--- src/rtl/regfile_pkg.sv ---
// Shared definitions for the register-file write arbiter and its pending-write scoreboard.
package regfile_pkg;

    localparam int ADDR_W   = 5;
    localparam int DATA_W   = 32;
    localparam int NUM_REGS = 32;
    localparam int REG_ZERO = 0;

    typedef enum logic {
        ALU_FIRST = 1'b0,
        LD_FORCED = 1'b1
    } arb_state_e;

endpackage

--- src/rtl/regfile_scoreboard.sv ---
// One pending bit per register for in-flight long-latency results, with two
// combinational hazard lookups for the decode stage.
module regfile_scoreboard
    import regfile_pkg::*;
#(
    parameter int ADDR_W = regfile_pkg::ADDR_W
) (
    input  logic              clk,
    input  logic              rst_n,
    input  logic              set_en_i,
    input  logic [ADDR_W-1:0] set_addr_i,
    input  logic              clr_en_i,
    input  logic [ADDR_W-1:0] clr_addr_i,
    input  logic [ADDR_W-1:0] rd_addr1_i,
    input  logic [ADDR_W-1:0] rd_addr2_i,
    output logic              hazard1_o,
    output logic              hazard2_o
);

    localparam int NREGS = 1 << ADDR_W;

    logic [NREGS-1:0] pending_q;
    logic [NREGS-1:0] pending_d;

    // Clear is applied before set so a same-cycle issue to the returning register stays pending.
    always_comb begin
        pending_d = pending_q;
        if (clr_en_i) begin
            pending_d[clr_addr_i] = 1'b0;
        end
        if (set_en_i) begin
            pending_d[set_addr_i] = 1'b1;
        end
        pending_d[REG_ZERO] = 1'b0;
    end

    always_ff @(posedge clk or negedge rst_n) begin
        if (!rst_n) begin
            pending_q <= '0;
        end else begin
            pending_q <= pending_d;
        end
    end

    assign hazard1_o = pending_q[rd_addr1_i];
    assign hazard2_o = pending_q[rd_addr2_i];

endmodule

--- src/rtl/regfile_write_arbiter.sv ---
// Shares the register-file write port between the ALU and long-latency writeback
// paths: ALU has priority, a starvation counter eventually forces the load path.
module regfile_write_arbiter
    import regfile_pkg::*;
#(
    parameter int ADDR_W       = regfile_pkg::ADDR_W,
    parameter int DATA_W       = regfile_pkg::DATA_W,
    parameter int STARVE_LIMIT = 4,
    parameter int CNT_W        = 3
) (
    input  logic              clk,
    input  logic              rst_n,
    input  logic              aluValid,
    output logic              aluReady,
    input  logic [ADDR_W-1:0] aluAddr,
    input  logic [DATA_W-1:0] aluData,
    input  logic              ldValid,
    output logic              ldReady,
    input  logic [ADDR_W-1:0] ldAddr,
    input  logic [DATA_W-1:0] ldData,
    input  logic              issueValid,
    input  logic [ADDR_W-1:0] issueAddr,
    input  logic [ADDR_W-1:0] readAddr1,
    input  logic [ADDR_W-1:0] readAddr2,
    output logic              hazard1,
    output logic              hazard2,
    output logic              RegWrite,
    output logic [ADDR_W-1:0] writeAddr,
    output logic [DATA_W-1:0] writeData
);

    localparam logic [CNT_W-1:0]  LIMIT   = CNT_W'(STARVE_LIMIT);
    localparam logic [CNT_W-1:0]  CNT_MAX = '1;
    localparam logic [ADDR_W-1:0] ZERO_A  = ADDR_W'(REG_ZERO);

    arb_state_e        state_q, state_d;
    logic [CNT_W-1:0]  cnt_q, cnt_d;
    logic              wr_en_q, wr_en_d;
    logic [ADDR_W-1:0] wr_addr_q, wr_addr_d;
    logic [DATA_W-1:0] wr_data_q, wr_data_d;
    logic              alu_gnt, ld_gnt;

    always_comb begin
        state_d  = state_q;
        cnt_d    = cnt_q;
        aluReady = 1'b0;
        ldReady  = 1'b0;
        unique case (state_q)
            ALU_FIRST: begin
                aluReady = aluValid;
                ldReady  = ldValid && !aluValid;
                if (ldValid && !ldReady) begin
                    cnt_d = (cnt_q == CNT_MAX) ? cnt_q : cnt_q + 1'b1;
                    if (cnt_d >= LIMIT) begin
                        state_d = LD_FORCED;
                    end
                end else begin
                    cnt_d = '0;
                end
            end
            LD_FORCED: begin
                // Either the load is granted now or it has withdrawn; both return to ALU priority.
                ldReady = ldValid;
                cnt_d   = '0;
                state_d = ALU_FIRST;
            end
            default: begin
                state_d = ALU_FIRST;
                cnt_d   = '0;
            end
        endcase
    end

    assign alu_gnt = aluValid && aluReady;
    assign ld_gnt  = ldValid && ldReady;

    // Writes to register 0 complete the handshake but never reach the register file.
    always_comb begin
        wr_en_d   = 1'b0;
        wr_addr_d = wr_addr_q;
        wr_data_d = wr_data_q;
        if (alu_gnt && aluAddr != ZERO_A) begin
            wr_en_d   = 1'b1;
            wr_addr_d = aluAddr;
            wr_data_d = aluData;
        end else if (ld_gnt && ldAddr != ZERO_A) begin
            wr_en_d   = 1'b1;
            wr_addr_d = ldAddr;
            wr_data_d = ldData;
        end
    end

    always_ff @(posedge clk or negedge rst_n) begin
        if (!rst_n) begin
            state_q   <= ALU_FIRST;
            cnt_q     <= '0;
            wr_en_q   <= 1'b0;
            wr_addr_q <= '0;
            wr_data_q <= '0;
        end else begin
            state_q   <= state_d;
            cnt_q     <= cnt_d;
            wr_en_q   <= wr_en_d;
            wr_addr_q <= wr_addr_d;
            wr_data_q <= wr_data_d;
        end
    end

    assign RegWrite  = wr_en_q;
    assign writeAddr = wr_addr_q;
    assign writeData = wr_data_q;

    regfile_scoreboard #(
        .ADDR_W(ADDR_W)
    ) u_scoreboard (
        .clk       (clk),
        .rst_n     (rst_n),
        .set_en_i  (issueValid),
        .set_addr_i(issueAddr),
        .clr_en_i  (ld_gnt),
        .clr_addr_i(ldAddr),
        .rd_addr1_i(readAddr1),
        .rd_addr2_i(readAddr2),
        .hazard1_o (hazard1),
        .hazard2_o (hazard2)
    );

endmodule

--- config.mk ---
export PLATFORM = ihp-sg13g2
export DESIGN_NAME = regfile_write_arbiter
export DESIGN_NICKNAME = d
export VERILOG_FILES = /design/src/rtl/regfile_pkg.sv /design/src/rtl/regfile_scoreboard.sv /design/src/rtl/regfile_write_arbiter.sv
export SDC_FILE = /design/constraint.sdc
export NUM_CORES = 1
export LEC_CHECK = 0
export BUFFER_PORTS_ARGS = -buffer_cell sg13g2_buf_2
export CORE_ASPECT_RATIO = 0.8
export CORE_UTILIZATION = 50
export DETAILED_ROUTE_END_ITERATION = 8
export PLACE_DENSITY = 0.87
export SKIP_LAST_GASP = 1
export SLEW_MARGIN = 20
export SYNTH_ARGS = -nofsm -noshare
export SYNTH_HDL_FRONTEND = slang
export SYNTH_HIERARCHICAL = 1
export SYNTH_SLANG_ARGS = --single-unit
--- constraint.sdc ---
create_clock -name clk -period 2.6 [get_ports clk]
set_clock_uncertainty 0.1 [all_clocks]
set_input_delay 0 -clock clk [delete_from_list [all_inputs] [get_ports clk]]
set_output_delay 0 -clock clk [all_outputs]
set_load 0.05 [all_outputs]
--- ihp-sg13g2_excerpts/config.mk ---
# Some lines of ihp-sg13g2/config.mk
# The design's config.mk overrides what is set with ?=.
export DONT_USE_CELLS += \
sg13g2_lgcp_1 \
sg13g2_sighold \
sg13g2_slgcp_1 \
sg13g2_dfrbp_2
export CORE_MARGIN ?= 17.5
export PLACE_DENSITY ?= 0.65
export MIN_ROUTING_LAYER    ?= Metal2
export MAX_ROUTING_LAYER    ?= Metal5
--- ihp-sg13g2_excerpts/tech.lef ---
# Some lines of ihp-sg13g2/lef/sg13g2_tech.lef
LAYER Metal2
  TYPE ROUTING ;
  DIRECTION VERTICAL ;
  PITCH 0.48 ;
  WIDTH 0.20 ;
END Metal2
LAYER Metal3
  TYPE ROUTING ;
  DIRECTION HORIZONTAL ;
  PITCH 0.42 ;
  WIDTH 0.20 ;
END Metal3
LAYER Metal4
  TYPE ROUTING ;
  DIRECTION VERTICAL ;
  PITCH 0.48 ;
  WIDTH 0.20 ;
END Metal4
LAYER Metal5
  TYPE ROUTING ;
  DIRECTION HORIZONTAL ;
  PITCH 0.42 ;
  WIDTH 0.20 ;
END Metal5
# Some lines of ihp-sg13g2/lef/sg13g2_stdcell.lef
SITE CoreSite
  CLASS CORE ;
  SIZE 0.48 BY 3.78 ;
END CoreSite
--- ihp-sg13g2_excerpts/setRC.tcl ---
# Some lines of ihp-sg13g2/setRC.tcl
# Resistance in kohm and capacitance in pF, per um of wire. Final timing uses extracted values instead.
set_layer_rc -layer Metal2 -resistance 2.53519E-03 -capacitance 1.69121E-04
set_layer_rc -layer Metal3 -resistance 1.54329E-03 -capacitance 1.82832E-04
set_layer_rc -layer Metal4 -resistance 6.31424E-04 -capacitance 1.66454E-04
set_layer_rc -layer Metal5 -resistance 6.84051E-04 -capacitance 8.57431E-05
set_wire_rc -signal -resistance 2.07259E-03 -capacitance 1.73072E-04
set_wire_rc -clock -resistance 2.48603E-03 -capacitance 1.44812E-04
--- ihp-sg13g2_excerpts/cells.lib ---
/* Parts of the Liberty data used for synthesis and timing (excerpt, values as in the source).
   Cells: for some kinds of gate, the type with the most instances after synthesis. Some cells of
   the worst setup path after synthesis are included. Some of that path's arcs have their delay
   table, with only the index points near the path's slews and loads. Where several tables fit an
   arc's edges, the slowest sets its delay; tables that set no delay on this path are left out.
   Everything else is left out. */
/* ihp-sg13g2/lib/sg13g2_stdcell_typ_1p20V_25C.lib */
library (sg13g2_stdcell_typ_1p20V_25C) {
  delay_model : table_lookup;
  capacitive_load_unit (1,pf);
  leakage_power_unit : "1pW";
  time_unit : "1ns";
  voltage_unit : "1V";
  input_threshold_pct_fall : 50;
  input_threshold_pct_rise : 50;
  nom_temperature : 25;
  nom_voltage : 1.2;
  output_threshold_pct_fall : 50;
  output_threshold_pct_rise : 50;
  slew_lower_threshold_pct_fall : 20;
  slew_lower_threshold_pct_rise : 20;
  slew_upper_threshold_pct_fall : 80;
  slew_upper_threshold_pct_rise : 80;
  operating_conditions (sg13g2_stdcell_typ_1p20V_25C) {
    process : 1;
    temperature : 25;
    voltage : 1.2;
  }
  lu_table_template (TIMING_DELAY_7x7ds1) {
    variable_1 : input_net_transition;
    variable_2 : total_output_net_capacitance;
  }
  cell (sg13g2_dfrbpq_1) {
    area : 48.9888;
    cell_leakage_power : 510.516;
    pin (Q) {
      direction : "output";
      function : "IQ";
      timing () {
        related_pin : "CLK";
        timing_sense : non_unate;
        timing_type : rising_edge;
        cell_rise (TIMING_DELAY_7x7ds1) {
          index_1 ("0.0186, 0.0966");
          index_2 ("0.001, 0.0234, 0.039");
          values ( \
            "0.156312, 0.221556, 0.264872", \
            "0.193883, 0.259702, 0.303134" \
          );
        }
      }
    }
    pin (CLK) {
      direction : "input";
      capacitance : 0.00276968;
    }
    pin (D) {
      direction : "input";
      capacitance : 0.00141962;
    }
    pin (RESET_B) {
      direction : "input";
      capacitance : 0.00508666;
    }
    ff (IQ,IQN) {
      clear : "RESET_B'";
      clocked_on : "CLK";
      next_state : "D";
    }
  }
  cell (sg13g2_inv_1) {
    area : 5.4432;
    cell_leakage_power : 63.0032;
    pin (Y) {
      direction : "output";
      function : "!(A)";
      timing () {
        related_pin : "A";
        timing_sense : negative_unate;
        timing_type : combinational;
        cell_fall (TIMING_DELAY_7x7ds1) {
          index_1 ("0.0186, 0.0966, 0.174");
          index_2 ("0.039, 0.0648");
          values ( \
            "0.106608, 0.163526", \
            "0.155482, 0.21366", \
            "0.196172, 0.259858" \
          );
        }
      }
    }
    pin (A) {
      direction : "input";
      capacitance : 0.00286745;
    }
  }
  cell (sg13g2_nand2_2) {
    area : 10.8864;
    pin (Y) {
      direction : "output";
      function : "!(A*B)";
      timing () {
        related_pin : "B";
        timing_sense : negative_unate;
        timing_type : combinational;
        cell_fall (TIMING_DELAY_7x7ds1) {
          index_1 ("0.0966, 0.174, 0.3294");
          index_2 ("0.001, 0.0468");
          values ( \
            "0.0573555, 0.170153", \
            "0.0707263, 0.201703", \
            "0.0874377, 0.253501" \
          );
        }
      }
    }
    pin (A) {
      direction : "input";
      capacitance : 0.00559162;
    }
    pin (B) {
      direction : "input";
      capacitance : 0.00571313;
    }
  }
  cell (sg13g2_nor2_1) {
    area : 7.2576;
    pin (Y) {
      direction : "output";
      function : "!(A+B)";
      timing () {
        related_pin : "B";
        timing_sense : negative_unate;
        timing_type : combinational;
        cell_rise (TIMING_DELAY_7x7ds1) {
          index_1 ("0.174, 0.3294");
          index_2 ("0.0648, 0.108");
          values ( \
            "0.476635, 0.725244", \
            "0.54924, 0.798443" \
          );
        }
      }
    }
    pin (A) {
      direction : "input";
      capacitance : 0.00304068;
    }
    pin (B) {
      direction : "input";
      capacitance : 0.00291906;
    }
  }
  cell (sg13g2_o21ai_1) {
    area : 9.072;
    cell_leakage_power : 126.64;
    pin (Y) {
      direction : "output";
      function : "!((A1+A2)*B1)";
      timing () {
        related_pin : "B1";
        timing_sense : negative_unate;
        timing_type : combinational;
        when : "(!A1 * A2)";
        cell_fall (TIMING_DELAY_7x7ds1) {
          index_1 ("0.0186, 0.0966");
          index_2 ("0.001, 0.0234");
          values ( \
            "0.0305325, 0.125421", \
            "0.0513187, 0.164905" \
          );
        }
      }
    }
    pin (A1) {
      direction : "input";
      capacitance : 0.00337155;
    }
    pin (A2) {
      direction : "input";
      capacitance : 0.0033406;
    }
    pin (B1) {
      direction : "input";
      capacitance : 0.00320963;
    }
  }
}
== The excerpt's cells in the synthesized netlist ==
Cells by type
  dfrbpq_1: count 72, area of all instances 3527.2 µm²
  o21ai_1: count 72, area of all instances 653.2 µm²
  inv_1: count 71, area of all instances 386.5 µm²
  nor2_1: count 37, area of all instances 268.5 µm²
  nand2_2: count 1, area of all instances 10.9 µm²
  types not in the excerpt (25): count 142, area of all instances 2166.1 µm²
  all cells: count 395, area of all instances 7012.4 µm²

== Slew, load and delay along the worst setup path after synthesis ==
No wires, ideal clock.
Start of the path
  path kind: register -> register
  clock arrival at the launching flip-flop: 0.0000 ns
Arcs
  dfrbpq_1: timing arc CLK->Q, edges rise->rise, input slew 0.0000 ns, fanout 2, load capacitance 0.0052 pF, cell delay 0.1594 ns, arrival at the output 0.1594 ns
  nand2b_2: timing arc A_N->Y, edges rise->rise, input slew 0.0331 ns, fanout 7, load capacitance 0.0250 pF, cell delay 0.1111 ns, arrival at the output 0.2706 ns
  inv_1: timing arc A->Y, edges rise->fall, input slew 0.0680 ns, fanout 6, load capacitance 0.0636 pF, cell delay 0.1926 ns, arrival at the output 0.4631 ns
  nor2_1: timing arc B->Y, edges fall->rise, input slew 0.1979 ns, fanout 7, load capacitance 0.0681 pF, cell delay 0.5071 ns, arrival at the output 0.9702 ns
  nor2b_1: timing arc B_N->Y, edges rise->rise, input slew 0.5700 ns, fanout 2, load capacitance 0.0117 pF, cell delay 0.2544 ns, arrival at the output 1.2245 ns
  nand2_2: timing arc B->Y, edges rise->fall, input slew 0.1188 ns, fanout 8, load capacitance 0.0260 pF, cell delay 0.1256 ns, arrival at the output 1.3501 ns
  o21ai_1: timing arc A1->Y, edges fall->rise, input slew 0.0956 ns, fanout 1, load capacitance 0.0033 pF, cell delay 0.1115 ns, arrival at the output 1.4616 ns
  o21ai_1: timing arc B1->Y, edges rise->fall, input slew 0.0856 ns, fanout 1, load capacitance 0.0014 pF, cell delay 0.0505 ns, arrival at the output 1.5121 ns
At the end point
  arrival: 1.5121 ns
  data required time: 2.3746 ns
  slack: 0.8626 ns

==> results.py <==
metrics = {
    "run_status": {
        "status": "complete, but fails checks",
        "violations": "max-fanout violations",
    },
    "global_route": {
        "grt_pass1_wl_um": 33700,
        "overflow": 0,
        "grtUsageTotal_pct": 12.9,
        "antenna_found_initial": 0,
        "grt_pass1_vias": 4413,
        "grt_max_degree": 17,
    },
    "final_layout": {
        "drive_above_1_share_pct": 24.1,
        "fin_cells": 664,
        "fillers": 454,
        "fin_nets": 752,
        "final_cell_mix": "buf_2, dlygate4sd3_1, inv_1",
        "multi_input_area_mm2": 0.00277,
        "antenna_cells": 0,
        "final_common_cell": "buf_2",
        "final_design_area_no_fill_mm2": 0.0102,
        "areaGrowthSynthToFinish_pct": 45.7,
        "ff_latch_area_mm2": 0.00353,
    },
    "clocking": {
        "hold_buffers": 101,
        "cts_buffer_depth": 2,
        "cts.sinks": 72,
        "numCtsBuffers": 17,
        "cts_setup_buffers": 0,
        "post_cts_resized": 0,
        "clockRootBuffer": "buf_4",
        "clkLatencyLatePin_ns": 0.33,
        "cts_tree": "built",
        "htree_levels": 4,
        "cts.clk_slew.worst_paths_ns": 0.04,
    },
    "min_path": {
        "worstHoldStart": "aluData[3]",
        "hp-class": "in -> reg",
        "worstHoldPathCells": 4,
    },
    "drt": {
        "ant_nets": 0,
        "wl_per_cell_um": 34.1,
        "drt_iter0_markers": 529,
        "via_per_inst": 6.88,
        "drc": 0,
        "via_count": 4568,
        "wl_um": 22600,
        "first_pass_iters": 5,
    },
    "setup_path": {
        "cp-end-kind": "flip-flop",
        "critPathArrivalTime_ns": 2.28,
        "reg2reg_from": "cnt_q[2]$_DFF_PN0_",
        "path_max_fanout": 8,
        "crit_required_ns": 2.71,
        "startpoint": "cnt_q[2]$_DFF_PN0_",
        "worstSetupPathType": "reg -> reg",
        "rr_worst_depth": 7,
        "cp-start-kind": "flip-flop",
    },
    "logic_synthesis": {
        "synth_area_leader_cell": "dfrbpq_1",
        "synth_area_leaders": "dfrbpq_1, o21ai_1, mux4_1",
        "syn-cell-area_mm2": 0.00701,
        "synth_top_area_share_pct": 50.3,
        "avgSynthCellArea_um2": 17.8,
        "ys_seq_elements": 72,
        "ys_warn_count": 4,
        "synth_nets": 489,
        "ys_seq_area_share_pct": 50.3,
        "synthDistinctLibCells": 30,
        "netlist_instances": 395,
    },
    "floorplanning": {
        "tap_cells": 0,
        "placementRows": 27,
        "dieArea_mm2": 0.0236,
        "core_mm2": 0.0135,
        "die_h_um": 141,
        "dieWidth_um": 167,
        "start_util_pct": 52.1,
        "io_pins": 136,
    },
    "timing": {
        "finalSetupViolations": 0,
        "finalWorstSetupSlack_ns": 0.435,
        "fin_tns_setup_ns": 0,
        "hold_viol": 0,
        "drv_fanout": 1,
        "period_share_pct": 83.3,
        "rsz0062_at_grt": "no",
        "fmax_ghz": 0.462,
        "relSlewSlack_pct": 82.6,
        "worst_pin_slew_ns": 0.435,
        "layout_min_cycle_time_ns": 2.16,
        "finalMaxSlewViolations": 0,
    },
    "placed_design": {
        "port_buffers": 135,
        "dp.cells": 538,
        "place.gp.congestion": 0.565,
        "pre_cts_ws_ns": 1.06,
        "placed_cell_area_mm2": 0.00813,
        "dp_hpwl_um": 13900,
    },
    "pwr": {
        "p_total_uw": 3340,
        "vdd_drop_max_v": 0.00695,
        "p_leak_uw": 0.320,
        "power_density_mw_per_mm2": 327,
    },
    "flow_run": {
        "drv_cap": 0,
    },
}
through the flow:
stage | util (%) | hold WS, ns
3_3_place_gp | 60.4 | 0.0745
3_5_place_dp | 60.4 | 0.0801
5_1_grt | 75.8 | 0.123
2_1_floorplan | - | -0.00591
4_1_cts | 75.8 | 0.115
6_report | 75.8 | 0.130
cells in the mapped netlist (all sizes together):
master	count
inv	72
nor2	38
a21oi	1
mux2	10
and2	1
nor4	2
and4	1
mux4	13
nand2b	9
xnor2	1
a22oi	7
nand3b	8
nand4	1
buf	21
dfrbpq	72
o21ai	72
or4	2
nand3	7
nor2b	11
nand2	10
a21o	3
a221oi	33
layer usage:
metal	vias to the layer above	routed length (µm)	share of wire, %	track usage, %
Metal1	1986	-	-	-
Metal4	20	3150	14	3.05
Metal2	2114	11300	50	35.8
Metal5	-	119	0.53	0
Metal3	448	8060	36	15.9
critical path, cell delays in order (launching register included):
cell and delay (ns):
dfrbpq_1 0.20, nand2b_2 0.14, inv_1 0.13, nor2_1 0.29, nand3_1 0.47, o21ai_1 0.23, o21ai_1 0.08, dlygate4sd3_1 0.39
worst paths after layout:
check / slack [ns] / endpoint
max: 0.44 / u_scoreboard/pending_q[7]$_DFF_PN0_
min: 0.13 / writeData[3]$_DFFE_PN0P_
max reg2reg: 0.44 / u_scoreboard/pending_q[7]$_DFF_PN0_
min reg2reg: 0.21 / cnt_q[0]$_DFF_PN0_
max in group asynchronous: 1.51 / writeData[10]$_DFFE_PN0P_
min in group asynchronous: 0.32 / writeData[6]$_DFFE_PN0P_
cell families (layout without fill, tap and decap cells):
kind of cell / count (synthesis) / count (layout) / share of synthesized area (%)
flip-flops: 72 / 72 / 50.3
AND/OR/NAND/NOR: 90 / 90 / 11.7
buffers and inverters: 93 / 362 / 10.2
AO/OA/AOI/OAI: 116 / 116 / 18.0
multiplexers: 23 / 23 / 9.65
XOR/XNOR: 1 / 1 / 0.207
flip-flops by register name, summed over array words and instances, names as in the netlist:
register,flops
cnt_q,3
u_scoreboard/pending_q,31
writeAddr,5
writeData,32
RegWrite,1
cell type report:
class,count,area share (%)
clock buffer,17,3.84
clock inverter,8,0.426
inverter,72,3.89
multi-input combinational,230,27.1
sequential,72,34.5
timing repair buffer,265,30.2
where the power goes:
part | internal, µW | switching, µW
Combinational | 352 | 371
Sequential | 1700 | 110
Clock | 473 | 333
(Power assumes the default switching activity.)
